<file path="src/rtl/mt_sched_pkg.sv">
// Shared types and constants for the multithreaded fetch scheduler.
package mt_sched_pkg;

   localparam int MAX_THREADS = 8;
   localparam int PEN_W       = 4;

   typedef enum logic [2:0] {
      DISABLED,
      READY,
      WAIT_I,
      WAIT_D,
      RECOVER
   } thread_state_t;

endpackage

</file>
<file path="src/rtl/mt_fetch_scheduler_rr_arbiter.sv">
// Round-robin arbiter: grants the first requester at or after i_ptr, wrapping modulo N.
module rr_arbiter
   import mt_sched_pkg::*;
#(
   parameter int N = 4,
   parameter int W = (N > 1) ? $clog2(N) : 1
) (
   input  logic [N-1:0] i_req,
   input  logic [W-1:0] i_ptr,
   output logic         o_gnt_valid,
   output logic [W-1:0] o_gnt_idx
);

   logic [W-1:0] w_idx;

   // Scan from the farthest offset down so the nearest requester wins last.
   always_comb begin
      o_gnt_valid = 1'b0;
      o_gnt_idx   = '0;
      w_idx       = '0;
      for (int k = N - 1; k >= 0; k--) begin
         w_idx = W'((int'(i_ptr) + k) % N);
         if (i_req[w_idx]) begin
            o_gnt_valid = 1'b1;
            o_gnt_idx   = w_idx;
         end
      end
   end

endmodule

</file>
<file path="src/rtl/mt_fetch_scheduler.sv">
// Per-cycle fetch thread selector with per-thread miss/recovery parking.
// Optional per-thread issue and idle counters when MT_SCHED_STATS_EN is defined.
module mt_fetch_scheduler
   import mt_sched_pkg::*;
#(
   parameter int NUM_THREADS      = 4,
   parameter int TID_W            = $clog2(NUM_THREADS),
   parameter int REDIRECT_PENALTY = 2
) (
   input  logic                   clk,
   input  logic                   rst,
   input  logic [NUM_THREADS-1:0] i_thread_en,
   input  logic                   i_stall,
   input  logic                   i_imiss_valid,
   input  logic [TID_W-1:0]       i_imiss_tid,
   input  logic                   i_ifill_valid,
   input  logic [TID_W-1:0]       i_ifill_tid,
   input  logic                   i_dmiss_valid,
   input  logic [TID_W-1:0]       i_dmiss_tid,
   input  logic                   i_dfill_valid,
   input  logic [TID_W-1:0]       i_dfill_tid,
   input  logic                   i_redirect_valid,
   input  logic [TID_W-1:0]       i_redirect_tid,
   output logic                   o_fetch_valid,
   output logic [TID_W-1:0]       o_fetch_tid,
   output logic                   o_squash_valid,
   output logic [TID_W-1:0]       o_squash_tid,
   output logic [NUM_THREADS-1:0] o_thread_ready
`ifdef MT_SCHED_STATS_EN
   ,
   output logic [NUM_THREADS-1:0][31:0] o_issue_cnt,
   output logic [31:0]                  o_idle_cnt,
   input  logic                         i_stats_clr
`endif
);

   logic [NUM_THREADS-1:0] w_ready;
   logic [NUM_THREADS-1:0] w_req;
   logic                   w_gnt_valid;
   logic [TID_W-1:0]       w_gnt_idx;
   logic                   r_fetch_valid;
   logic [TID_W-1:0]       r_fetch_tid;
   logic [TID_W-1:0]       r_rr_ptr;
   logic                   r_squash_valid;
   logic [TID_W-1:0]       r_squash_tid;

   for (genvar gi = 0; gi < NUM_THREADS; gi++) begin : g_thread
      thread_state_t    r_state;
      thread_state_t    w_next;
      logic [PEN_W-1:0] r_pen;
      logic [PEN_W-1:0] w_pen_next;
      logic             w_redir, w_imiss, w_dmiss, w_ifill, w_dfill, w_runnable;

      assign w_redir    = i_redirect_valid && (i_redirect_tid == TID_W'(gi));
      assign w_imiss    = i_imiss_valid    && (i_imiss_tid    == TID_W'(gi));
      assign w_dmiss    = i_dmiss_valid    && (i_dmiss_tid    == TID_W'(gi));
      assign w_ifill    = i_ifill_valid    && (i_ifill_tid    == TID_W'(gi));
      assign w_dfill    = i_dfill_valid    && (i_dfill_tid    == TID_W'(gi));
      assign w_runnable = (r_state == READY) || (r_state == RECOVER);

      always_comb begin
         w_next     = r_state;
         w_pen_next = r_pen;
         if (!i_thread_en[gi]) begin
            w_next     = DISABLED;
            w_pen_next = '0;
         end else if (w_redir && (r_state != DISABLED)) begin
            w_next     = RECOVER;
            w_pen_next = PEN_W'(REDIRECT_PENALTY - 1);
         end else if (w_runnable && w_dmiss) begin
            w_next = WAIT_D;
         end else if (w_runnable && w_imiss) begin
            w_next = WAIT_I;
         end else begin
            case (r_state)
               WAIT_I:   if (w_ifill) w_next = READY;
               WAIT_D:   if (w_dfill) w_next = READY;
               RECOVER:  if (r_pen == '0) w_next = READY;
                         else w_pen_next = r_pen - PEN_W'(1);
               DISABLED: w_next = READY;
               default:  ;
            endcase
         end
      end

      always_ff @(posedge clk or posedge rst) begin
         if (rst) begin
            r_state <= DISABLED;
            r_pen   <= '0;
         end else begin
            r_state <= w_next;
            r_pen   <= w_pen_next;
         end
      end

      // A thread leaving READY this cycle must not win this cycle's grant.
      assign w_ready[gi] = (r_state == READY);
      assign w_req[gi]   = w_ready[gi] && (w_next == READY);
   end

   rr_arbiter #(.N(NUM_THREADS), .W(TID_W)) u_arb (
      .i_req       (w_req),
      .i_ptr       (r_rr_ptr),
      .o_gnt_valid (w_gnt_valid),
      .o_gnt_idx   (w_gnt_idx)
   );

   always_ff @(posedge clk or posedge rst) begin
      if (rst) begin
         r_fetch_valid  <= 1'b0;
         r_fetch_tid    <= '0;
         r_rr_ptr       <= '0;
         r_squash_valid <= 1'b0;
         r_squash_tid   <= '0;
      end else begin
         r_squash_valid <= i_redirect_valid;
         r_squash_tid   <= i_redirect_tid;
         if (!i_stall) begin
            r_fetch_valid <= w_gnt_valid;
            if (w_gnt_valid) begin
               r_fetch_tid <= w_gnt_idx;
               r_rr_ptr    <= (w_gnt_idx == TID_W'(NUM_THREADS - 1)) ? '0 : w_gnt_idx + TID_W'(1);
            end
         end
      end
   end

   assign o_fetch_valid  = r_fetch_valid;
   assign o_fetch_tid    = r_fetch_tid;
   assign o_squash_valid = r_squash_valid;
   assign o_squash_tid   = r_squash_tid;
   assign o_thread_ready = w_ready;

`ifdef MT_SCHED_STATS_EN
   logic [31:0] r_idle_cnt;

   for (genvar gi = 0; gi < NUM_THREADS; gi++) begin : g_stats
      logic [31:0] r_issue_cnt;
      always_ff @(posedge clk or posedge rst) begin
         if (rst) begin
            r_issue_cnt <= '0;
         end else if (i_stats_clr) begin
            r_issue_cnt <= '0;
         end else if (!i_stall && w_gnt_valid && (w_gnt_idx == TID_W'(gi)) && (r_issue_cnt != '1)) begin
            r_issue_cnt <= r_issue_cnt + 32'd1;
         end
      end
      assign o_issue_cnt[gi] = r_issue_cnt;
   end

   always_ff @(posedge clk or posedge rst) begin
      if (rst) begin
         r_idle_cnt <= '0;
      end else if (i_stats_clr) begin
         r_idle_cnt <= '0;
      end else if ((w_ready == '0) && (r_idle_cnt != '1)) begin
         r_idle_cnt <= r_idle_cnt + 32'd1;
      end
   end

   assign o_idle_cnt = r_idle_cnt;
`endif

endmodule

</file>
<file path="config.mk">
export PLATFORM = asap7
export DESIGN_NAME = mt_fetch_scheduler
export DESIGN_NICKNAME = d
export VERILOG_FILES = /design/src/rtl/mt_sched_pkg.sv /design/src/rtl/mt_fetch_scheduler_rr_arbiter.sv /design/src/rtl/mt_fetch_scheduler.sv
export SDC_FILE = /design/constraint.sdc
export NUM_CORES = 1
export LEC_CHECK = 0
export BUFFER_PORTS_ARGS = -buffer_cell BUFx2_ASAP7_75t_R
export CAP_MARGIN = 20
export CORE_UTILIZATION = 26
export CORNER = BC
export DETAILED_ROUTE_END_ITERATION = 16
export HOLD_SLACK_MARGIN = 3.0
export PLACE_DENSITY = 0.43
export SYNTH_ARGS = -nofsm -noshare
export SYNTH_HDL_FRONTEND = slang
export SYNTH_HIERARCHICAL = 1
export SYNTH_MINIMUM_KEEP_SIZE = 0
export SYNTH_SLANG_ARGS = --single-unit
</file>
<file path="constraint.sdc">
# times in ps, capacitances in fF
create_clock -name clk -period 270 [get_ports clk]
set_input_delay 13.5 -clock clk [delete_from_list [all_inputs] [get_ports clk]]
set_output_delay 13.5 -clock clk [all_outputs]
set_load 1 [all_outputs]
</file>
# == Yosys cells after proc, flatten, opt, wreduce, memory -nomap -nowiden ==
# Index checks and enable logic that the tools add are counted.
# op_classes
bitwise_logic,1
add_sub_neg,8
eq_ne,52
magnitude_cmp,4
n_reduce_logical,62
mux,73
# ops
op,n
two-way mux 4 bit,24
two-way mux 3 bit,28
case mux 3 bit (4 select lines),4
logical AND 1 bit,36
!= test 3 bit (second input constant),12
equality test 3 x 1 -> 1 bit (second input constant),8
equality test 3 x 2 -> 1 bit (second input constant),8
equality test 2 bit (second input constant),11
zero test 4 bit,4
AND reduction 4 bit,4
subtractor 4 x 1 -> 4 bit (second input constant),4
equality test 3 bit (second input constant),4
zero test 3 bit,4
less-than comparator 2 x 3 -> 1 bit (second input constant),4
!= test 3 x 1 -> 1 bit (second input constant),4
nonzero test 3 bit,4
equality test 2 x 1 -> 1 bit (second input constant),5
zero test 2 bit,5
two-way mux 2 bit,5
binary-select mux 1 bit (select 2 bit),4
two-way mux 1 bit,8
adder 2 x 1 -> 2 bit (second input constant),2
adder 2 bit (second input constant),2
logical OR 1 bit,4
2 further kinds,2
# totals
elab_cells,213
ff_bits,36
output_inout_bits,10

# == Logic depth before layout (Yosys ltp) ==
# Gate-level depths: netlist of run 1.
# depth
depth_word,18
ltp_mapped,10
ltp_nobuf,10

# == Cells and area by module ==
# Netlist of run 1, hierarchy kept.
# by_module_without_submodules
module,area_each_um2,n_inst,cells_per_inst
mt_fetch_scheduler,33.111,1,254
rr_arbiter,1.268,1,14

# == Least setup slack after synthesis of run 1 ==
# No wires, ideal clock.
# synth_path
kind,register -> register
start,reg g_thread[1].r_state[2]
end,reg r_rr_ptr[1]
path_stages_with_launch,9
setup_time_ps,14.7
arrival_time_ps,243.5
required_time_ps,255.3
synth_period_minus_slack_ps,258.2
path_slack_ps,11.8
cell_sequence,DFFASRHQNx1 > XNOR2x2 > OR5x1 > OA21x2 > AND4x1 > OR3x1 > OA211x2 > XOR2x2 > OA21x2
# synth_between
elab_chain_len,17
# synth_lines
item,line_no,source
from (decl),mt_fetch_scheduler.sv:48,thread_state_t r_state;
from (signal assigned),mt_fetch_scheduler.sv:91,r_state <= w_next;
"parallel branches: the longest is 8 deep, another holds case mux 3 bit (4 select lines)",--,
logical AND 1 bit (*),mt_fetch_scheduler.sv:98,assign w_req[gi] = w_ready[gi] && (w_next == READY);
named net w_req[1],mt_fetch_scheduler.sv:38,logic [NUM_THREADS-1:0] w_req;
binary-select mux 1 bit (select 2 bit),mt_fetch_scheduler_rr_arbiter.sv:23,if (i_req[w_idx]) begin
two-way mux 1 bit (not written as such),mt_fetch_scheduler_rr_arbiter.sv:23,
two-way mux 2 bit (3 in series),mt_fetch_scheduler_rr_arbiter.sv:23,
two-way mux 2 bit (*),mt_fetch_scheduler_rr_arbiter.sv:23,
named net w_gnt_idx[0],mt_fetch_scheduler.sv:40,logic [TID_W-1:0] w_gnt_idx;
adder 2 x 1 -> 2 bit / equality test 2 bit (equally long branches),mt_fetch_scheduler.sv:122,r_rr_ptr <= (w_gnt_idx == TID_W'(NUM_THREADS - 1)) ? '0 : w_gnt_idx + TID_W'(1);
two-way mux 2 bit (*),mt_fetch_scheduler.sv:122,
to (signal assigned),mt_fetch_scheduler.sv:122,
to (decl),mt_fetch_scheduler.sv:43,logic [TID_W-1:0] r_rr_ptr;
# Mark *: on every way through the listed nets, which the timed path passes. The select of a mux whose other input is x is not followed.
# A chain may end at the register's enable or synchronous reset.

# == Worst setup path after layout of run 1 ==
# layout_path
start,reg g_thread[0].r_state[0]
end,reg r_rr_ptr[1]
# layout_between
elab_chain_len,17
# layout_lines
item,line_no
from (decl),mt_fetch_scheduler.sv:48
from (signal assigned),mt_fetch_scheduler.sv:91
"parallel branches: the longest is 8 deep, another holds case mux 3 bit (4 select lines)",--
logical AND 1 bit (*),mt_fetch_scheduler.sv:98
named net w_req[0],mt_fetch_scheduler.sv:38
binary-select mux 1 bit (select 2 bit),mt_fetch_scheduler_rr_arbiter.sv:23
two-way mux 1 bit (not written as such),mt_fetch_scheduler_rr_arbiter.sv:23
two-way mux 2 bit (3 in series),mt_fetch_scheduler_rr_arbiter.sv:23
two-way mux 2 bit (*),mt_fetch_scheduler_rr_arbiter.sv:23
named net w_gnt_idx[0],mt_fetch_scheduler.sv:40
adder 2 x 1 -> 2 bit / equality test 2 bit (equally long branches),mt_fetch_scheduler.sv:122
two-way mux 2 bit (*),mt_fetch_scheduler.sv:122
# Marks and branches as above.

==> results.json, run 1 <==
{
  "outcome": "finished clean",
  "clkSlewWorstSetupHoldPaths_ps": 17,
  "ir_worst_vdd_mv": 2.649,
  "async_flop_share_pct": 100.0,
  "cts_tree": "built",
  "final_max_slew_viol_count": 0,
  "min_period_over_period_pct": 96.07,
  "maxCapViolCount": 0,
  "area_growth_syn_to_layout_pct": 28.37,
  "clock_sinks": 36,
  "fp.dieArea_um2": 182.2,
  "viasPerCell": 6.090,
  "fmax_mhz": 3855,
  "routed_wl_um": 782,
  "final.fill_count": 680,
  "cts_max_path_buffers": 2,
  "overflow": 0,
  "synthTopCellsByCount": "INVx1, DFFASRHQNx1, AND3x1, OA21x2, AND4x1",
  "seqCellArea_um2": 13.65,
  "synth_area_leaders": "DFFASRHQNx1, INVx1, OA21x2",
  "grt_pass1_wl_mm": 1.252,
  "drc_errors": 0,
  "design_area_um2": 44.13,
  "multi_input_area_um2": 18.12,
  "slew_headroom_pct": 68.84,
  "drive_gt1_share_pct": 34.95,
  "fin_skew_ps": 2.416,
  "synthFlopType": "DFFASRHQNx1",
  "hp-class": "primary input to asynchronous set/reset pin",
  "tritoncts.num_buffers": 5,
  "start_kind": "flop",
  "gp_congestion": 0.5277,
  "final.setup.tns_ps": 0,
  "leakagePower_uw": 0.02335,
  "cp_max_fo": 6,
  "grt_pass1_vias": 2563,
  "synth_area_um2": 34.38,
  "nNetsFinal": 393,
  "htreeDepth": 2,
  "syn_inst": 268,
  "cp-end-kind": "flop",
  "grt_max_degree": 23,
  "grt_use_total_pct": 5.599,
  "power_density_nw_per_um2": 11490,
  "hpwl_um": 618.3,
  "yosysUniqueCellTypes": 30,
  "worstMarginPinSlew_ps": 99.70,
  "hold_ws_ps": 1.923,
  "netlist.area_leader.share_pct": 39.69,
  "ctsRootBufferMaster": "BUFx4",
  "die_w_um": 13.50,
  "routedWlPerCell_um": 1.715,
  "io_pins": 32,
  "initialDrtViolationCount": 32,
  "ys_ff_latch": 36,
  "port_buffers": 31,
  "die_y_um": 13.50,
  "diodes": 0,
  "post-route-min-period_ps": 259.4,
  "yosysTopAreaCell": "DFFASRHQNx1",
  "drtAntennaViolNets": 0,
  "syn_avg_cell_area_um2": 0.1283,
  "vias": 2777,
  "path_class": "flop to flop",
  "post_dp_cell_area_um2": 41.52,
  "num_rows": 42,
  "rsz0062_at_grt": "no",
  "start_util_pct": 26.48,
  "yosysMostFrequentCell": "INVx1",
  "core_um2": 129.8,
  "yosysSeqAreaShare_pct": 39.69,
  "crit_arrival_ps": 289,
  "finalHoldViolCount": 0,
  "drtPass1Iterations": 4,
  "setup_viol": 0,
  "clk_latency_ps": 43,
  "yosys_warnings": 33,
  "cp_data_required_time_ps": 299
}
-- metal layers --
| layer | share of wire [%] | routed length, um | global-route usage (%) |
|---|---|---|---|
| M2 | 46 | 356 | 13.37 |
| M3 | 46 | 363 | 10.46 |
| M4 | 5.8 | 45 | 2.098 |
| M5 | 2.2 | 17 | 1.547 |
| M6 | 0 | 0 | 0 |
| M7 | 0 | 0 | 0 |
-- flip-flops by register name, indices dropped and copies added (netlist names) --
register and flops:
g_thread.r_pen 16, g_thread.r_state 12, o_fetch_tid 2, o_fetch_valid 1, o_squash_tid 2, o_squash_valid 1, r_rr_ptr 2
-- critical path, stage by stage (launching register included) --
cell	delay, ps
DFFASRHQNx1	59
XNOR2x1	23
OR5x1	37
OA21x2	17
AND3x1	20
INVx1	12
OA21x2	17
OA211x2	21
XOR2x2	25
OA21x2	14
-- power by group --
| group | internal, uW | switching (uW) | leakage (uW) |
|---|---|---|---|
| registers | 154 | 10.7 | 0.00384 |
| logic | 79.2 | 82.6 | 0.0185 |
| clock network | 111 | 70.2 | 0.000989 |
| total | 344 | 164 | 0.0234 |
-- cell usage in the layout, fill, tap and decap left out --
cell type and instances:
OA21x2 23, DFFASRHQNx1 36, OR3x1 7, AO22x1 1, BUFx2 51, OA22x2 1
OR2x2 3, INVx1 54, XNOR2x2 8, XNOR2x1 2, BUFx4 5, OR3x4 1
OR5x1 9, XOR2x2 4, NOR2x1 8, AO33x2 1, AOI211x1 1, OA211x2 3
BUFx12 2, BUFx3 12, AND3x1 25, NAND3x1 1, INVx2 1, AND5x1 4
OR4x1 7, TIEHIx1 36, BUFx8 1, AND2x2 13, AND4x2 1, OAI21x1 5
AOI21x1 7, AO21x1 13, NAND2x1 12, AND4x1 14
-- cell families (layout without fill, tap and decap cells) --
logic type / count (synthesis) / in the layout / synth area share [%]
buffers and inverters: 57 / 126 / 7.464
xor gates and xnor gates: 14 / 14 / 6.616
AOI/OAI and AO/OA: 55 / 55 / 16.96
DFF: 36 / 36 / 39.69
and+or+nand+nor: 105 / 105 / 29.13
other: 1 / 36 / 0.1272
-- per-stage QoR --
step / setup slack, ps / instances / total power (uW) / util, %
2_1_floorplan: 11.77 / 303 / 284.4 / -
3_3_place_gp: 17.97 / 428 / 325.1 / 31.99
3_5_place_dp: 14.37 / 428 / 324.9 / 31.99
4_1_cts: 10.98 / 456 / 513.2 / 34.00
5_1_grt: 4.457 / 456 / 528.8 / 34.00
6_report: 10.61 / 456 / 507.2 / 34.00
-- cell type report --
| cell class | count | share of cell area [%] |
|---|---|---|
| tie cells | 36 | 3.568 |
| well taps | 84 | 5.550 |
| flip-flops and latches | 36 | 30.92 |
| repair buffers | 63 | 10.80 |
| inverters | 55 | 5.484 |
| multi-input cells | 174 | 41.06 |
| clock buffers | 8 | 2.610 |
-- worst paths after layout --
check                                                      start                                to  slack (ps)  depth (start not counted)
worst max-delay path            g_thread[0].r_state[0]$_DFF_PP0_           r_rr_ptr[1]$_DFFE_PP0P_          11                          9
worst min-delay path                                         rst  g_thread[2].r_pen[1]$_DFFE_PP0P_           2                          3
worst min register to register         o_fetch_valid$_DFFE_PP0N_         o_fetch_valid$_DFFE_PP0N_          40                          1
max in group asynchronous                                    rst  g_thread[3].r_pen[3]$_DFFE_PP0P_         201                          4
min in group clk                                  i_thread_en[2]  g_thread[2].r_pen[0]$_DFFE_PP0P_           5                          4
worst max register to register  g_thread[0].r_state[0]$_DFF_PP0_           r_rr_ptr[1]$_DFFE_PP0P_          11                          9
-- repair_timing --
action,4_1_cts,5_1_grt
hold endpoints to repair,34,0
gates resized for setup,0,0
setup buffers,0,0
hold buffers,20,0
Power figures use the tool's default switching activity.
==> run 2: changes to the inputs <==
--- a/config.mk
+++ b/config.mk
@@ -5,6 +5,7 @@
 export SDC_FILE = /design/constraint.sdc
 export NUM_CORES = 1
 export LEC_CHECK = 0
+export ABC_AREA = 1
 export BUFFER_PORTS_ARGS = -buffer_cell BUFx2_ASAP7_75t_R
 export CAP_MARGIN = 20
 export CORE_UTILIZATION = 26
==> run 2 against run 1 <==
Compared with the run above:
- the flow now finishes with violations (negative setup slack)
- synthesized cell count grew 39%
- fmax is 8.9% lower
- worst setup slack got worse by 25 ps
- non-clock buffer count grew 67
- core utilization grew 1.4 points
- sequential cell count unchanged
- clock power is 17% lower
- sequential share of layout area down 8.2 points
- global-route usage is 0.54 points lower
- sequential power grew 17%
- via count grew 23%
- count of clock-buffer cells in the layout down 2
- critical endpoint unchanged
- highest routed layer unchanged
==> results.json, run 2 <==
{
  "synthAdderAreaFrac_pct": 0,
  "yosys_warnings": 33,
  "synth_area_um2": 44.72,
  "finalHoldViolCount": 0,
  "largest_register": "g_thread.r_pen",
  "async_flop_share_pct": 100.0,
  "viasPerCell": 5.367,
  "power.total_uw": 752.6,
  "cp_max_fo": 3,
  "synthSimpleGateAreaFrac_pct": 33.45,
  "grt_pass1_vias": 3298,
  "violations": "negative setup slack",
  "gp_congestion": 0.5302,
  "synth_compound_area_share_pct": 22.60,
  "largest_registers": "g_thread.r_pen x16, g_thread.r_state x12",
  "largest_reg_flops": 16,
  "vias": 3408,
  "tritoncts.num_buffers": 5,
  "crit_arrival_ps": 315,
  "rsz0062_at_grt": "yes",
  "synth_area_leaders": "DFFASRHQNx1, NAND2x1, AOI21x1",
  "design_area_um2": 60.00,
  "layout_commonest_cell": "BUFx3",
  "io_pins": 32,
  "cts_tree": "built",
  "clock_sinks": 36,
  "post-route-min-period_ps": 284.8,
  "area_growth_syn_to_layout_pct": 34.17,
  "clkSlewWorstSetupHoldPaths_ps": 19,
  "grt_pass1_wl_mm": 1.480,
  "die_y_um": 15.11,
  "overflow": 0,
  "final_util_pct": 35.43,
  "fp.dieArea_um2": 228.4,
  "diodes": 0,
  "leakagePower_uw": 0.03541,
  "htreeDepth": 2,
  "start_util_pct": 26.40,
  "layout_common_cells": "BUFx3, INVx1, NAND2x1",
  "worstRegToRegCells": 15,
  "cp_data_required_time_ps": 301,
  "power_density_nw_per_um2": 12540,
  "synth_comb_area_leader": "simple AND/OR/NAND/NOR gates",
  "drtAntennaViolNets": 0,
  "cts_max_path_buffers": 2,
  "start_kind": "flop",
  "worstMarginPinSlew_ps": 91.44,
  "syn_inst": 373,
  "outcome": "complete, but fails checks",
  "ctsRootBufferMaster": "BUFx4",
  "fin_skew_ps": 2.817,
  "clk_latency_ps": 43,
  "drive_gt1_share_pct": 35.06,
  "r2r_slack_ps": -15,
  "final.fill_count": 895,
  "yosysMostFrequentCell": "INVx1",
  "routed_wl_um": 898,
  "drc_errors": 0,
  "core_um2": 169.4,
  "hp-class": "primary input to flop",
  "ir_worst_vdd_mv": 3.780,
  "grt_use_total_pct": 5.057,
  "path_class": "flop to flop",
  "fmax_mhz": 3511,
  "post_dp_cell_area_um2": 56.32,
  "startpoint": "g_thread[2].r_state[0]$_DFF_PP0_",
  "initialDrtViolationCount": 45,
  "netlist.area_leader.share_pct": 30.52,
  "yosysSeqAreaShare_pct": 30.52,
  "yosysUniqueCellTypes": 34,
  "regToRegEndpoint": "r_rr_ptr[1]$_DFFE_PP0P_",
  "synthFlopType": "DFFASRHQNx1",
  "nNetsFinal": 560,
  "min_period_over_period_pct": 105.5,
  "timing.rr.start": "g_thread[2].r_state[0]$_DFF_PP0_",
  "setup_viol": 4,
  "num_rows": 48,
  "pre_cts_slack_ps": -14.50,
  "final_max_slew_viol_count": 0,
  "die_w_um": 15.11,
  "drtPass1Iterations": 2,
  "maxCapViolCount": 0,
  "grt_max_degree": 37,
  "port_buffers": 31,
  "synth-xor-area-share_pct": 2.934,
  "syn_avg_cell_area_um2": 0.1199,
  "yosysTopAreaCell": "DFFASRHQNx1",
  "synthTopCellsByCount": "INVx1, NAND2x1, DFFASRHQNx1, AOI21x1, NOR2x1",
  "hpwl_um": 739.7,
  "slew_headroom_pct": 71.43,
  "cp-end-kind": "flop",
  "fin_ws_ps": -14.80,
  "worstSetupEndpoint": "r_rr_ptr[1]$_DFFE_PP0P_",
  "routedWlPerCell_um": 1.414,
  "ys_ff_latch": 36
}
==> run 2: changes by cell type in the layout (fill, tap and decap cells not counted), moves of 19 or more <==
| cell | previous run | this run |
|---|---|---|
| OAI21x1 | 5 | 27 |
| NAND2x1 | 12 | 57 |
| NOR2x1 | 8 | 34 |
| INVx1 | 54 | 73 |
| AOI21x1 | 7 | 34 |
| BUFx3 | 12 | 78 |
==> run 2: critical path: stages, from the launching register on <==
cell         delay, ps
DFFASRHQNx1         51
INVx1               16
AND3x1              28
OAI22x1             15
NAND3x1             17
NOR2x1              17
INVx1               11
NOR2x1              11
OAI21x1             15
NAND2x1             11
INVx1               10
OAI21x1              9
NAND2x1             13
NAND2x2              8
XOR2x2              24
AO21x1              13
==> run 2: how the worst min path moves through the flow <==
| stage | start | endpoint | slack (ps) | cells past startpoint |
|---|---|---|---|---|
| 6_report | i_thread_en[3] | g_thread[3].r_pen[3]$_DFFE_PP0P_ | 5 | 4 |
| 5_1_grt | i_stall | o_fetch_valid$_DFFE_PP0N_ | 5 | 4 |
| 4_1_cts | i_thread_en[1] | g_thread[1].r_state[2]$_DFF_PP0_ | 4 | 4 |
| 3_5_place_dp | i_redirect_valid | o_squash_valid$_DFF_PP0_ | 18 | 1 |
| 3_3_place_gp | i_redirect_valid | o_squash_valid$_DFF_PP0_ | 18 | 1 |
| 2_1_floorplan | i_redirect_tid[0] | o_squash_tid[0]$_DFF_PP0_ | 4 | 0 |
==> run 2: layer usage <==
layer,wire length [um],part of all wire (%),global-route usage [%]
M2,401,45,11.94
M3,424,47,9.682
M4,50,5.6,1.611
M5,23,2.6,1.407
M6,0,0,0
M7,0,0,0
==> run 2: repair_timing <==
item	4_1_cts	5_1_grt
setup buffers	6	5
hold buffers	21	0
pin swaps	9	6
endpoints found under the setup margin	5	5
resized for setup	2	5
endpoints found under the hold margin	47	0
==> run 2: report_power, final <==
group / switching (uW) / leakage, uW / internal, uW
Combinational: 220 / 0.0308 / 188
Clock: 77.8 / 0.000723 / 73.5
Sequential: 17.6 / 0.00389 / 175
==> run 2: final cells by class <==
type,instances,area (um2),area share [%]
Tie cell,36,1.575,2.625
Tap cell,96,2.799,4.666
Timing Repair Buffer,130,10.61,17.69
Multi-Input combinational cell,246,26.62,44.37
Clock inverter,2,0.1604,0.2673
Sequential cell,36,13.65,22.75
Clock buffer,6,0.7436,1.239
Inverter,83,3.835,6.391
==> run 2: stage by stage <==
stage / setup TNS [ps] / std cells / hold slack, ps
2_1_floorplan: -49.19 / 408 / 3.528
3_3_place_gp: -43.87 / 595 / 17.76
3_5_place_dp: -48.45 / 595 / 18.18
4_1_cts: -44.88 / 630 / 3.843
5_1_grt: -85.91 / 635 / 4.647
6_report: -33.35 / 635 / 5.121
==> run 2: cells by family (layout without fill, tap and decap cells) <==
family / Yosys count / after routing
other: 1 / 36
and+or+nand+nor: 150 / 150
DFF: 36 / 36
AOI/OAI and AO/OA: 88 / 88
xor gates and xnor gates: 8 / 8
buffers and inverters: 90 / 221
